--- src/rtl/mmio_result_port.sv ---
// ---------------------------------------------------------------------------
// mmio_result_port
//
// Memory-mapped result device that snoops CPU writes on the data bus.
//   - A write to INT_ADDR latches a 16-bit integer result (sticky valid).
//   - A write to STR_ADDR starts walking the null-terminated string that
//     begins at the written byte address. The walk uses a dedicated read port
//     into the 16-bit RAM. Each word read yields one ASCII byte (low byte),
//     which is emitted on a valid/ready character stream.
//
// Optional feature macro: STR_FIFO_EN
//   - Undefined (default): a single-character FSM (IDLE/RD/WAIT/EMIT).
//   - Defined: a FIFO_DEPTH-entry character FIFO decouples the read engine
//     from the stream, allowing one character per cycle.
//
// Ports:
//   clk           system clock
//   reset         asynchronous active-high reset
//   i_mem_addr    CPU bus byte address (snooped)
//   i_mem_wr      CPU write strobe (snooped)
//   i_mem_wrdata  CPU write data (snooped)
//   o_str_addr    byte address for string read port (RAM uses [15:1])
//   o_str_rd      string read enable; data returns one cycle later
//   i_str_rddata  string read data
//   o_int_valid   sticky: an integer has been written
//   o_int_data    last integer written
//   o_char_valid  character stream valid
//   o_char_data   character byte
//   i_char_ready  downstream accepts character
//   o_busy        string walk in progress
//   o_str_done    one-cycle pulse when the terminator is read
//   o_err         sticky errors: [0] no terminator within MAX_LEN,
//                 [1] trigger while busy
// ---------------------------------------------------------------------------
module mmio_result_port #(
   parameter logic [15:0] INT_ADDR   = 16'h1000,
   parameter logic [15:0] STR_ADDR   = 16'h1002,
   parameter int          MAX_LEN    = 512,
   parameter int          FIFO_DEPTH = 4
) (
   input  logic        clk,
   input  logic        reset,
   input  logic [15:0] i_mem_addr,
   input  logic        i_mem_wr,
   input  logic [15:0] i_mem_wrdata,
   output logic [15:0] o_str_addr,
   output logic        o_str_rd,
   input  logic [15:0] i_str_rddata,
   output logic        o_int_valid,
   output logic [15:0] o_int_data,
   output logic        o_char_valid,
   output logic [7:0]  o_char_data,
   input  logic        i_char_ready,
   output logic        o_busy,
   output logic        o_str_done,
   output logic [1:0]  o_err
);

   localparam int LEN_W = $clog2(MAX_LEN + 1);

   logic w_intWrite;
   logic w_strTrig;

   assign w_intWrite = i_mem_wr && (i_mem_addr == INT_ADDR);
   assign w_strTrig  = i_mem_wr && (i_mem_addr == STR_ADDR);

   // Integer result register: captured on any write to INT_ADDR regardless
   // of what the string engine is doing; valid stays set until reset.
   always_ff @(posedge clk or posedge reset) begin
      if (reset) begin
         o_int_valid <= 1'b0;
         o_int_data  <= 16'h0000;
      end else if (w_intWrite) begin
         o_int_valid <= 1'b1;
         o_int_data  <= i_mem_wrdata;
      end
   end

`ifndef STR_FIFO_EN

   typedef enum logic [1:0] {IDLE, RD, WAIT, EMIT} stateType;

   stateType         r_state;
   stateType         w_nextState;
   logic [15:0]      r_ptr;
   logic [LEN_W-1:0] r_len;
   logic [7:0]       r_charData;
   logic [1:0]       r_err;
   logic             w_strDone;
   logic             w_wordZero;
   logic             w_lenFull;

   assign w_wordZero = (i_str_rddata == 16'h0000);
   assign w_lenFull  = (r_len == LEN_W'(MAX_LEN));

   // State register for the single-character walk engine.
   always_ff @(posedge clk or posedge reset) begin
      if (reset) begin
         r_state <= IDLE;
      end else begin
         r_state <= w_nextState;
      end
   end

   // Next-state logic. The terminator is recognised while in WAIT, so the
   // done pulse is asserted in that same cycle; a trigger landing on that
   // edge still sees a non-IDLE state and is treated as a busy trigger.
   always_comb begin
      w_nextState = r_state;
      w_strDone   = 1'b0;
      case (r_state)
         IDLE: begin
            if (w_strTrig) w_nextState = RD;
         end
         RD: begin
            w_nextState = WAIT;
         end
         WAIT: begin
            if (w_wordZero) begin
               w_strDone   = 1'b1;
               w_nextState = IDLE;
            end else if (w_lenFull) begin
               w_nextState = IDLE;
            end else begin
               w_nextState = EMIT;
            end
         end
         EMIT: begin
            if (i_char_ready) w_nextState = RD;
         end
         default: w_nextState = IDLE;
      endcase
   end

   // Walk datapath: pointer, length and the registered character. The length
   // only increments on a handshake, which cannot happen once it has reached
   // MAX_LEN, so it never wraps.
   always_ff @(posedge clk or posedge reset) begin
      if (reset) begin
         r_ptr      <= 16'h0000;
         r_len      <= '0;
         r_charData <= 8'h00;
         r_err      <= 2'b00;
      end else begin
         if (w_strTrig && (r_state != IDLE)) r_err[1] <= 1'b1;
         case (r_state)
            IDLE: begin
               if (w_strTrig) begin
                  r_ptr <= i_mem_wrdata;
                  r_len <= '0;
               end
            end
            WAIT: begin
               if (!w_wordZero) begin
                  if (w_lenFull) r_err[0] <= 1'b1;
                  else           r_charData <= i_str_rddata[7:0];
               end
            end
            EMIT: begin
               if (i_char_ready) begin
                  r_ptr <= r_ptr + 16'd2;
                  r_len <= r_len + 1'b1;
               end
            end
            default: ;
         endcase
      end
   end

   assign o_str_rd     = (r_state == RD);
   assign o_str_addr   = o_str_rd ? r_ptr : 16'h0000;
   assign o_char_valid = (r_state == EMIT);
   assign o_char_data  = r_charData;
   assign o_busy       = (r_state != IDLE);
   assign o_str_done   = w_strDone;
   assign o_err        = r_err;

`else

   localparam int AW = $clog2(FIFO_DEPTH);
   localparam int CW = AW + 1;

   logic [7:0]       r_fifo [FIFO_DEPTH];
   logic [AW-1:0]    r_wrPtr;
   logic [AW-1:0]    r_rdPtr;
   logic [CW-1:0]    r_count;
   logic             r_issuing;
   logic             r_rdPending;
   logic [15:0]      r_ptr;
   logic [LEN_W-1:0] r_len;
   logic [1:0]       r_err;
   logic             w_term;
   logic             w_lenHit;
   logic             w_enq;
   logic             w_deq;
   logic             w_rdIssue;
   logic             w_busy;

   // Returned data is only ever from the active walk: reads are never issued
   // in the cycle the terminator or the length limit is seen, so nothing past
   // the end of the string is ever in flight.
   assign w_term    = r_rdPending && (i_str_rddata == 16'h0000);
   assign w_lenHit  = r_rdPending && (i_str_rddata != 16'h0000)
                      && (r_len == LEN_W'(MAX_LEN));
   assign w_enq     = r_rdPending && (i_str_rddata != 16'h0000) && !w_lenHit;
   assign w_deq     = (r_count != '0) && i_char_ready;
   assign w_rdIssue = r_issuing && !w_term && !w_lenHit
                      && ((int'(r_count) + int'(r_rdPending)) < FIFO_DEPTH);
   assign w_busy    = r_issuing || r_rdPending || (r_count != '0);

   // Read engine and character FIFO. Occupancy plus reads in flight bounds
   // issue so every returned character is guaranteed a free slot.
   always_ff @(posedge clk or posedge reset) begin
      if (reset) begin
         for (int i = 0; i < FIFO_DEPTH; i++) r_fifo[i] <= 8'h00;
         r_wrPtr     <= '0;
         r_rdPtr     <= '0;
         r_count     <= '0;
         r_issuing   <= 1'b0;
         r_rdPending <= 1'b0;
         r_ptr       <= 16'h0000;
         r_len       <= '0;
         r_err       <= 2'b00;
      end else begin
         r_rdPending <= w_rdIssue;
         if (w_strTrig) begin
            if (w_busy) begin
               r_err[1] <= 1'b1;
            end else begin
               r_issuing <= 1'b1;
               r_ptr     <= i_mem_wrdata;
               r_len     <= '0;
            end
         end
         if (w_rdIssue) r_ptr <= r_ptr + 16'd2;
         if (w_term || w_lenHit) r_issuing <= 1'b0;
         if (w_lenHit) r_err[0] <= 1'b1;
         if (w_enq) begin
            r_fifo[r_wrPtr] <= i_str_rddata[7:0];
            r_wrPtr         <= r_wrPtr + 1'b1;
            r_len           <= r_len + 1'b1;
         end
         if (w_deq) r_rdPtr <= r_rdPtr + 1'b1;
         case ({w_enq, w_deq})
            2'b10:   r_count <= r_count + 1'b1;
            2'b01:   r_count <= r_count - 1'b1;
            default: ;
         endcase
      end
   end

   assign o_str_rd     = w_rdIssue;
   assign o_str_addr   = w_rdIssue ? r_ptr : 16'h0000;
   assign o_char_valid = (r_count != '0);
   assign o_char_data  = r_fifo[r_rdPtr];
   assign o_busy       = w_busy;
   assign o_str_done   = w_term;
   assign o_err        = r_err;

`endif

endmodule

--- config.mk ---
export PLATFORM = asap7
export DESIGN_NAME = mmio_result_port
export DESIGN_NICKNAME = d
export VERILOG_FILES = /design/src/rtl/mmio_result_port.sv
export SDC_FILE = /design/constraint.sdc
export NUM_CORES = 1
export LEC_CHECK = 0
export ABC_AREA = 1
export BUFFER_PORTS_ARGS = -buffer_cell BUFx2_ASAP7_75t_R
export CAP_MARGIN = 20
export CORE_MARGIN = 2.5
export CORE_UTILIZATION = 40
export CORNER = WC
export DETAILED_ROUTE_END_ITERATION = 6
export GPL_TIMING_DRIVEN = 0
export MAX_ROUTING_LAYER = M5
export PLACE_DENSITY = 0.74
export SLEW_MARGIN = 10
export SYNTH_ARGS = -nofsm -noshare
export SYNTH_HDL_FRONTEND = slang
export SYNTH_SLANG_ARGS = --single-unit
--- constraint.sdc ---
# times in ps, capacitances in fF
create_clock -name clk -period 400 [get_ports clk]
set_input_delay 60 -clock clk [delete_from_list [all_inputs] [get_ports clk]]
set_output_delay 60 -clock clk [all_outputs]
set_load 2 [all_outputs]
==> impl_results.md, run 1 <==
- GR Util All Layers: 7.56%
- Commonest non-fill, non-tap cell in the layout: BUFx2
- Setup violations, final: 18
- Largest delay share family, worst path: flip-flops
- Routed WL: 1.30 mm
- Slowest stage cell, crit path: DFFASRHQNx1
- Slew margin rel.: approximately 66%
- Area delta synth->final: 36.5%
- Startpoint types: flip-flop
- Failing checks: hold timing, setup timing
- RSZ-0062 raised after global routing: true
- Period Utilization, post-route: 102%
- F_max: 2.44 GHz
- Sequential fraction of the synthesis area: 40.9%
- Root Driver: BUFx4
- Site row count: roughly 40
- Placeable Area: roughly 120 sq um
- Post-Synthesis Cells: 380
- WP buf/inv: 3
- Antenna Cells: 0
- Die height: 16.3 microns
- Vias: roughly 4100
- Worst vdd ir: 0.00553 V
- Most frequent cells in the layout: 119 x BUFx2, 55 x DFFASRHQNx1, 55 x TIEHIx1, 51 x NOR2x1, 48 x INVx1
- Die Wd: roughly 16 microns
- Min-Delay Path Depth: 3
- Fillers: about 640
- Clock transition at path regs: between 50 and 60 ps
- Cell Area, Synth: between 50 and 60 sq um
- Final nets: 642
- FF-to-FF setup slack: -7 ps
- Overflow after GRT: 0
- Post-synthesis average cell area: between 0.1 and 0.15 sq um
- Hold crit path type: input port to flip-flop
- Max clock buf depth: 2
- Share of cells above drive strength 1: about 39%
- DPL Wire Length: about 1.0 mm
- Type of the worst setup path: flip-flop to output pin
- WL M4: 191 microns
- Endpoint class of the critical path: output pin
- Initial Util: about two fifths
- IO buf count: 98
- CTS tree: built
- Antenna-violating nets left: 0
- First-pass GRT wire length: between 1.5 and 2 mm
- Cell breakdown of the critical path: BUFx3 > NOR2x2 > INVx4 > NOR2x1 > BUFx3
- Worst-skew pair later-pin latency: 89 ps
- M2 wire length: between 400 and 500 microns
- Htree depth: 2
- Synth warn: 1
- Reg-to-reg endpoint: r_len[7]
- Final estimated routing congestion in global placement: about 0.6
- CTS sink cnt: 55
- Placed insts: approximately 620
- Register bit total from synthesis: between 50 and 60
- Hold Fails Final Rpt: 1
- Max cap viols: 0
- Worst Skew: 6.10 ps
- Initial DRT Pass Iterations: 4
- PD cells: roughly 9300 mW/mm^2
- Largest net degree at the start of global routing: 24
- Drt wl/cell: about 1.9 microns
- Final Non-Filler Cells: just under 700
- Critical Path Most Common Cell: BUFx3
- Status: finished with violations
- Reg2reg start: r_state[1]
- Vias in the first global route: slightly below 4000
- Die area: between 200 and 300 sq um
- Hold EP: o_char_data[5]
- Leak: 773 nW
- Area taken by multi-input logic gates: about 26 sq um
- Final Max Tran Viols: 0
- Worst-Margin Slew: roughly 110 ps
- CP max FO: 7
- Cell variety after synth: 30
- Min-delay src: i_str_rddata[5]
- DR WL M3: ~580 microns
- I/O pin count: between 90 and 100
- Fin Hold WS: -0.111 ps
- First DRT Iteration DRCs: 51
- Critical Path AT: approximately 350 ps
- Finished Core Util: between 50% and 60%
- Max incr delay on CP: around 110 ps
- Post-place setup slack: -28.7 ps
- Crit path time final: between 400 and 500 ps
- DRC violations left: 0
- R2R depth: 9
- Routed vias/inst: just over 6
- FF/Latch Area: 20.8 sq um
- Critical Path RT: roughly 340 ps
- TritonCTS Buffers: 5
- PnR worst setup slack: -9.79 ps
==> worst register-to-register path: stages, from the launching register on <==
cell and delay (ps):
DFFASRHQNx1 104, BUFx3 47, NOR2x2 30, AND2x4 41, INVx4 13, OAI21x1 34, INVx2 34, BUFx6f 40
AOI21x1 20, NOR2x1 19
==> metrics by stage <==
step | hold slack, ps | setup TNS (ps) | power, mW | area (sq um)
final | -0.111 | -88.6 | 0.650 | 69.6
after global routing | 0.254 | -359 | 0.675 | 69.6
after CTS | 0.0348 | -61.4 | 0.626 | 67.8
after detailed placement | 83.1 | -510 | 0.518 | 63.5
after global placement | 82.4 | -767 | 0.513 | 62.9
after floorplan | 70.2 | 0 | 0.447 | 53.4
==> kinds of logic after synthesis <==
logic type,count (synthesis),synth area share (%)
XOR/XNOR,7,2.20
buffers and inverters,72,7.95
AO/OA/AOI/OAI,86,18.0
flip-flops,55,40.9
other,1,0.0858
AND/OR/NAND/NOR,159,30.9
==> report_power, final <==
part	internal [mW]	total [mW]	switching [mW]	leakage, nW
sequential	0.166	0.203	0.0368	138
combinational	0.176	0.380	0.203	622
clock	0.0217	0.0667	0.0450	13.2
total	0.364	0.650	0.285	773
==> cell type report <==
cell class	instances	area share, %
Buffer	14	2.95
Clock inverter	3	0.419
Tie cell	55	3.46
Clock buffer	5	0.733
Sequential cell	55	30.0
Tap cell	82	3.44
Inverter	58	4.06
Timing Repair Buffer	149	17.1
Multi-Input combinational cell	252	37.9
==> synth_stat cells (all sizes together) <==
master,count,area [sq um]
AND2,19,1.72
AND3,16,1.41
AND4,3,0.306
AO21,27,2.36
AOI21,13,1.52
AOI22,1,0.146
BUF,14,1.39
DFFASRHQN,55,20.8
INV,58,2.67
NAND2,44,4.26
NAND3,13,2.08
NOR2,56,5.13
NOR3,1,0.160
OA21,8,0.816
OAI21,37,4.32
OR2,1,0.0875
OR3,1,0.0875
OR4,4,0.408
OR5,1,0.117
TIEHI,1,0.0437
XOR2,7,1.12
==> sequential cells by signal (all words and copies together) (netlist names) <==
name,count
o_err,2
o_int_data,16
r_state,2
r_ptr,16
o_int_valid,1
o_char_data,8
r_len,10
==> per-layer routing <==
metal / track usage [%] / part of all wire (%)
M2: 12.0 / 35
M3: 10.8 / 45
M4: 3.57 / 15
M5: 2.22 / 6.0
M6: - / 0
M7: - / 0
==> worst max-delay path by stage <==
| stage | depth (start not counted) | slack (ps) | to | from |
|---|---|---|---|---|
| after CTS | 5 | -11 | o_str_addr[11] | r_state[0] |
| after floorplan | 8 | 10 | r_len[4] | r_state[0] |
| after detailed placement | 8 | -29 | r_len[4] | r_state[0] |
| after global placement | 8 | -24 | r_len[4] | r_state[0] |
| after global routing | 5 | -20 | o_str_addr[11] | r_state[0] |
| final | 5 | -10 | o_str_addr[11] | r_state[0] |
==> repair_timing <==
| item | in CTS | in global routing |
|---|---|---|
| resized for setup | 48 | 17 |
| endpoints found under the setup margin | 44 | 54 |
| endpoints found under the hold margin | 35 | 3 |
| pin swaps | 3 | 8 |
| setup buffers | 11 | 12 |
| hold buffers | 19 | 3 |
| cloned | 3 | 1 |
Power figures use the tool's default switching activity.
==> run 2: changes to the inputs <==
Settings changed: PLACE_DENSITY 0.74 to 0.72, SLEW_MARGIN 10 to unset.
Clock period 400 ps to 390 ps, I/O delays scaled along.
==> impl_results.md, run 2 (same netlist as run 1, synthesis figures left out) <==
- DPL Wire Length: ~1000 microns
- Final nets: 636
- CTS tree: built
- Largest regs: o_int_data (16), r_ptr (16), r_len (10)
- First-pass GRT wire length: 1.94 mm
- Root Driver: BUFx4
- PnR worst setup slack: -7.75 ps
- Die Wd: 16.3 microns
- Site row count: 41
- Htree depth: 2
- Max clock buf depth: 2
- Routed WL: ~1.3 mm
- Clock transition at path regs: approximately 49 ps
- Antenna Cells: 0
- WL M4: 176 microns
- Final Max Tran Viols: 0
- Initial DRT Pass Iterations: 3
- RSZ-0062 raised after global routing: true
- DRC violations left: 0
- Initial Util: 41.0%
- Slew margin rel.: between 60 and 70%
- Endpoint class of the critical path: output pin
- Worst-skew pair later-pin latency: just under 90 ps
- Worst Skew: roughly 8 ps
- Worst-Margin Slew: around 110 ps
- Critical Path AT: 339 ps
- First DRT Iteration DRCs: approximately 110
- Vias in the first global route: roughly 3800
- F_max: ~2.5 GHz
- Leak: 772 nW
- Area delta synth->final: 36.1%
- PD cells: ~9600 mW/mm^2
- DR WL M3: 545 microns
- Drt wl/cell: 1.88 microns
- Failing checks: setup timing
- Hold Fails Final Rpt: 0
- Die height: between 15 and 20 microns
- Routed vias/inst: roughly 6.0
- Share of cells above drive strength 1: about two fifths
- Status: finished with violations
- Antenna-violating nets left: 0
- Type of the worst setup path: flip-flop to output pin
- Overflow after GRT: 0
- Placeable Area: approximately 120 sq um
- GR Util All Layers: 7.35%
- Vias: 3984
- Max cap viols: 0
- Hold crit path type: input port to flip-flop
- Critical Path RT: 332 ps
- CTS sink cnt: 55
- Most frequent cells in the layout: 114 x BUFx2, 55 x DFFASRHQNx1, 55 x TIEHIx1, 51 x NOR2x1, 48 x INVx1
- Period Utilization, post-route: 102%
- Worst vdd ir: 0.00658 V
- Crit path time final: a little under 400 ps
- Post-place setup slack: -37.9 ps
- Commonest non-fill, non-tap cell in the layout: BUFx2
- Setup violations, final: 28
- I/O pin count: 99
- TritonCTS Buffers: 5
- IO buf count: just under 100
- CP max FO: 5
- Largest net degree at the start of global routing: 25
- Startpoint types: flip-flop
- Fillers: 668
- Die area: about 270 sq um
- Final estimated routing congestion in global placement: approximately 0.62
- Fin Hold WS: about 0.52 ps
- M2 wire length: 446 microns
[run 2: what timing repair did]
action | 4_1_cts | 5_1_grt
pin swaps | 2 | 2
resized for setup | 39 | 25
setup buffers | 17 | 3
setup endpoints to repair | 53 | 53
endpoints found under the hold margin | 27 | 8
cloned | 1 | 1
hold buffers | 15 | 7
[run 2: path summary, 6_finish.rpt]
| check | cells past startpoint | start | to | slack [ps] |
|---|---|---|---|---|
| setup / recovery | 5 | r_state[0] | o_str_addr[14] | -8 |
| hold / removal | 3 | i_str_rddata[4] | o_char_data[4] | 0.5 |
| setup reg to reg | 9 | r_state[0] | r_state[0] | -5 |
| hold reg to reg | 1 | o_char_data[2] | o_char_data[2] | 81 |
| max in group asynchronous | 4 | reset | r_len[5] | 288 |
| min in group asynchronous | 3 | reset | o_int_data[4] | 3 |
[run 2: layout make-up]
type	instances	area [sq um]	area share, %
Timing Repair Buffer	144	11.7	16.9
Buffer	13	1.91	2.75
Tap cell	82	2.39	3.45
Multi-Input combinational cell	252	26.3	38.0
Clock inverter	2	0.190	0.273
Clock buffer	6	0.685	0.987
Tie cell	55	2.41	3.47
Inverter	58	2.89	4.16
Sequential cell	55	20.8	30.0
[run 2: stage by stage]
stage / area (sq um) / cells / power, mW / util, % / TNS, ps
after floorplan: 53.4 / 434 / 0.458 / - / 0
after global placement: 62.9 / 614 / 0.527 / 50.6 / -1974
after detailed placement: 63.5 / 616 / 0.532 / 51.1 / -806
after CTS: 67.8 / 656 / 0.647 / 54.5 / -137
after global routing: 69.4 / 667 / 0.696 / 55.8 / -732
final: 69.4 / 667 / 0.666 / 55.8 / -92.1
[run 2: critical path, cell delays in order (launching register included)]
cell and delay [ps]:
DFFASRHQNx1 101, BUFx6f 40, INVx4 15, BUFx6f 28
AND3x1 36, BUFx3 31
[run 2: routing by layer]
metal / track usage (%) / share of wire [%] / up-vias
M1: - / - / 1554
M2: 12.1 / 36 / 2136
M3: 10.3 / 44 / 239
M4: 3.10 / 14 / 55
M5: 2.39 / 6.6 / 0
M6: - / 0 / 0
M7: - / 0 / -
[run 2: where the power goes]
group | internal [mW] | switching (mW) | leakage, nW
sequential | 0.170 | 0.0357 | 138
clock | 0.0275 | 0.0438 | 14.7
combinational | 0.180 | 0.208 | 619
total | 0.378 | 0.288 | 772
==> run 3: changes to the inputs <==
Settings changed: BUFFER_PORTS_ARGS -buffer_cell BUFx2_ASAP7_75t_R to -buffer_cell BUFx3_ASAP7_75t_R, CORE_UTILIZATION 40 to 35, PLACE_DENSITY 0.72 to 0.66.
==> impl_results.md, run 3 (same netlist as run 1, synthesis figures left out) <==
- RSZ-0062 raised after global routing: true
- Fillers: 730
- Slowest stage cell, crit path: DFFASRHQNx1
- Commonest non-fill, non-tap cell in the layout: BUFx3
- Setup violations, final: 43
- Routed vias/inst: roughly 5.9
- FF/Latch Area: about 21 sq um
- Startpoint types: flip-flop
- Area delta synth->final: 42.2%
- Worst vdd ir: between 0.003 and 0.004 V
- Worst-skew pair later-pin latency: approximately 90 ps
- Most frequent cells in the layout: 108 x BUFx3, 55 x DFFASRHQNx1, 55 x TIEHIx1, 50 x NOR2x1, 48 x INVx1
- GR Util All Layers: between 7 and 8%
- First-pass GRT wire length: approximately 2.1 mm
- Leak: between 800 and 900 nW
- Min-delay src: i_char_ready
- Root Driver: BUFx4
- Final estimated routing congestion in global placement: roughly 0.6
- Cell breakdown of the critical path: BUFx3 > NOR2x2 > AND2x4 > INVx3 > OAI21x1 > INVx2 > BUFx6f > BUFx12f > AOI21x1 > NOR2x1
- Max cap viols: 0
- Vias: slightly above 4000
- DR WL M3: ~600 microns
- Failing checks: setup timing
- PnR worst setup slack: -25.6 ps
- Drt wl/cell: between 1.5 and 2 microns
- Die height: around 17 microns
- CTS tree: built
- Worst Skew: 7.05 ps
- Routed WL: approximately 1.4 mm
- Critical Path RT: approximately 460 ps
- DPL Wire Length: 1.05 mm
- Critical Path Start: r_state[0]
- CTS sink cnt: 55
- Site row count: 43
- F_max: 2.41 GHz
- M2 wire length: ~500 microns
- CP max FO: 5
- First DRT Iteration DRCs: 48
- I/O pin count: 99
- Htree depth: 2
- Hold Fails Final Rpt: 0
- Share of cells above drive strength 1: between 40 and 50%
- Max clock buf depth: 2
- Max incr delay on CP: 115 ps
- DRC violations left: 0
- Antenna Cells: 0
- Worst-Margin Slew: roughly 110 ps
- Endpoint class of the critical path: flip-flop
- Status: finished with violations
- WP buf/inv: 5
- Area after DPL: 65.1 sq um
- Area taken by multi-input logic gates: roughly 27 sq um
- Final Max Tran Viols: 0
- TritonCTS Buffers: 5
- Initial Util: between 30% and 40%
- Period Utilization, post-route: 107%
- Crit path time final: just over 400 ps
- Initial DRT Pass Iterations: 4
- Final nets: 650
- Hold crit path type: input port to flip-flop
- Die Wd: 17.1 microns
- PD cells: about 9500 mW/mm^2
- Reg2reg start: r_state[0]
- Largest net degree at the start of global routing: 25
- Largest regs: o_int_data (16), r_ptr (16), r_len (10)
- Largest delay share family, worst path: buffers and inverters
- Clock transition at path regs: between 40 and 50 ps
- Die area: slightly below 300 sq um
- Placed insts: 620
- Finished Cell Area: roughly 73 sq um
- WL M4: between 150 and 200 microns
- Antenna-violating nets left: 0
- Vias in the first global route: between 4000 and 5000
- Critical Path AT: ~480 ps
- Overflow after GRT: 0
- Setup TNS: -686 ps
- Final Non-Filler Cells: 685
- Type of the worst setup path: flip-flop to flip-flop
- IO buf count: between 90 and 100
- Placeable Area: 139 sq um
- Slew margin rel.: about two thirds
-- run 3: changes by cell type in the layout (fill, tap and decap cells not counted), moves of 2 or more --
cell     change
BUFx3       +84
BUFx2       -74
NAND2x1      -5
NAND2x2      +5
INVx4        -4
BUFx12f      +3
INVx3        +2
INVx5        +2
-- run 3: cell type report --
cell class	instances	share of cell area [%]
buffer	14	2.65
clock buffer	5	0.704
clock inverter	3	0.402
inverter	58	3.92
multi-input combinational	252	36.8
sequential	55	28.7
tap	86	3.46
tie	55	3.32
timing repair buffer	157	20.0
-- run 3: repair_timing --
| action | in CTS | in global routing |
|---|---|---|
| pin swaps | 7 | 5 |
| setup buffers | 23 | 6 |
| hold buffers | 26 | 0 |
| setup endpoints to repair | 54 | 53 |
| gates resized for setup | 47 | 16 |
| gates cloned | 5 | 0 |
| endpoints found under the hold margin | 36 | 0 |
-- run 3: final timing paths --
kind	cells after the start	endpoint	slack, ps
worst max register to register	10	r_len[7]	-26
worst min-delay path	4	r_state[1]	12
max in group asynchronous	6	r_ptr[5]	240
worst min register to register	1	o_char_data[7]	80
min in group asynchronous	4	o_char_data[7]	23
worst max-delay path	10	r_len[7]	-26
-- run 3: worst min-delay path, delay by kind of cell --
kind	cells	cell delay [ps]
and+or+nand+nor	2	37
buffers and inverters	2	36
-- run 3: report_power, final --
part / switching, mW / total (mW) / internal, mW
Clock: 0.0457 / 0.0680 / 0.0223
Combinational: 0.215 / 0.412 / 0.197
Sequential: 0.0372 / 0.208 / 0.170
-- run 3: through the flow --
step | util (%) | hold WS, ps | power (mW) | setup WS, ps
floorplan | - | 68.7 | 0.458 | 0.276
global placement | 46.3 | 82.3 | 0.541 | -37.5
detailed placement | 46.7 | 74.1 | 0.546 | -38.0
CTS | 51.6 | 10.9 | 0.682 | -24.1
global route | 52.1 | 9.60 | 0.718 | -43.9
finish | 52.1 | 12.0 | 0.688 | -25.6
-- run 3: metal layers --
metal	global-route usage, %	part of all wire, %	vias to the layer above
M7	-	0	-
M6	-	0	0
M5	2.24	7.2	0
M4	2.52	11	73
M3	11.1	45	213
M2	12.2	36	2154
M1	-	-	1582
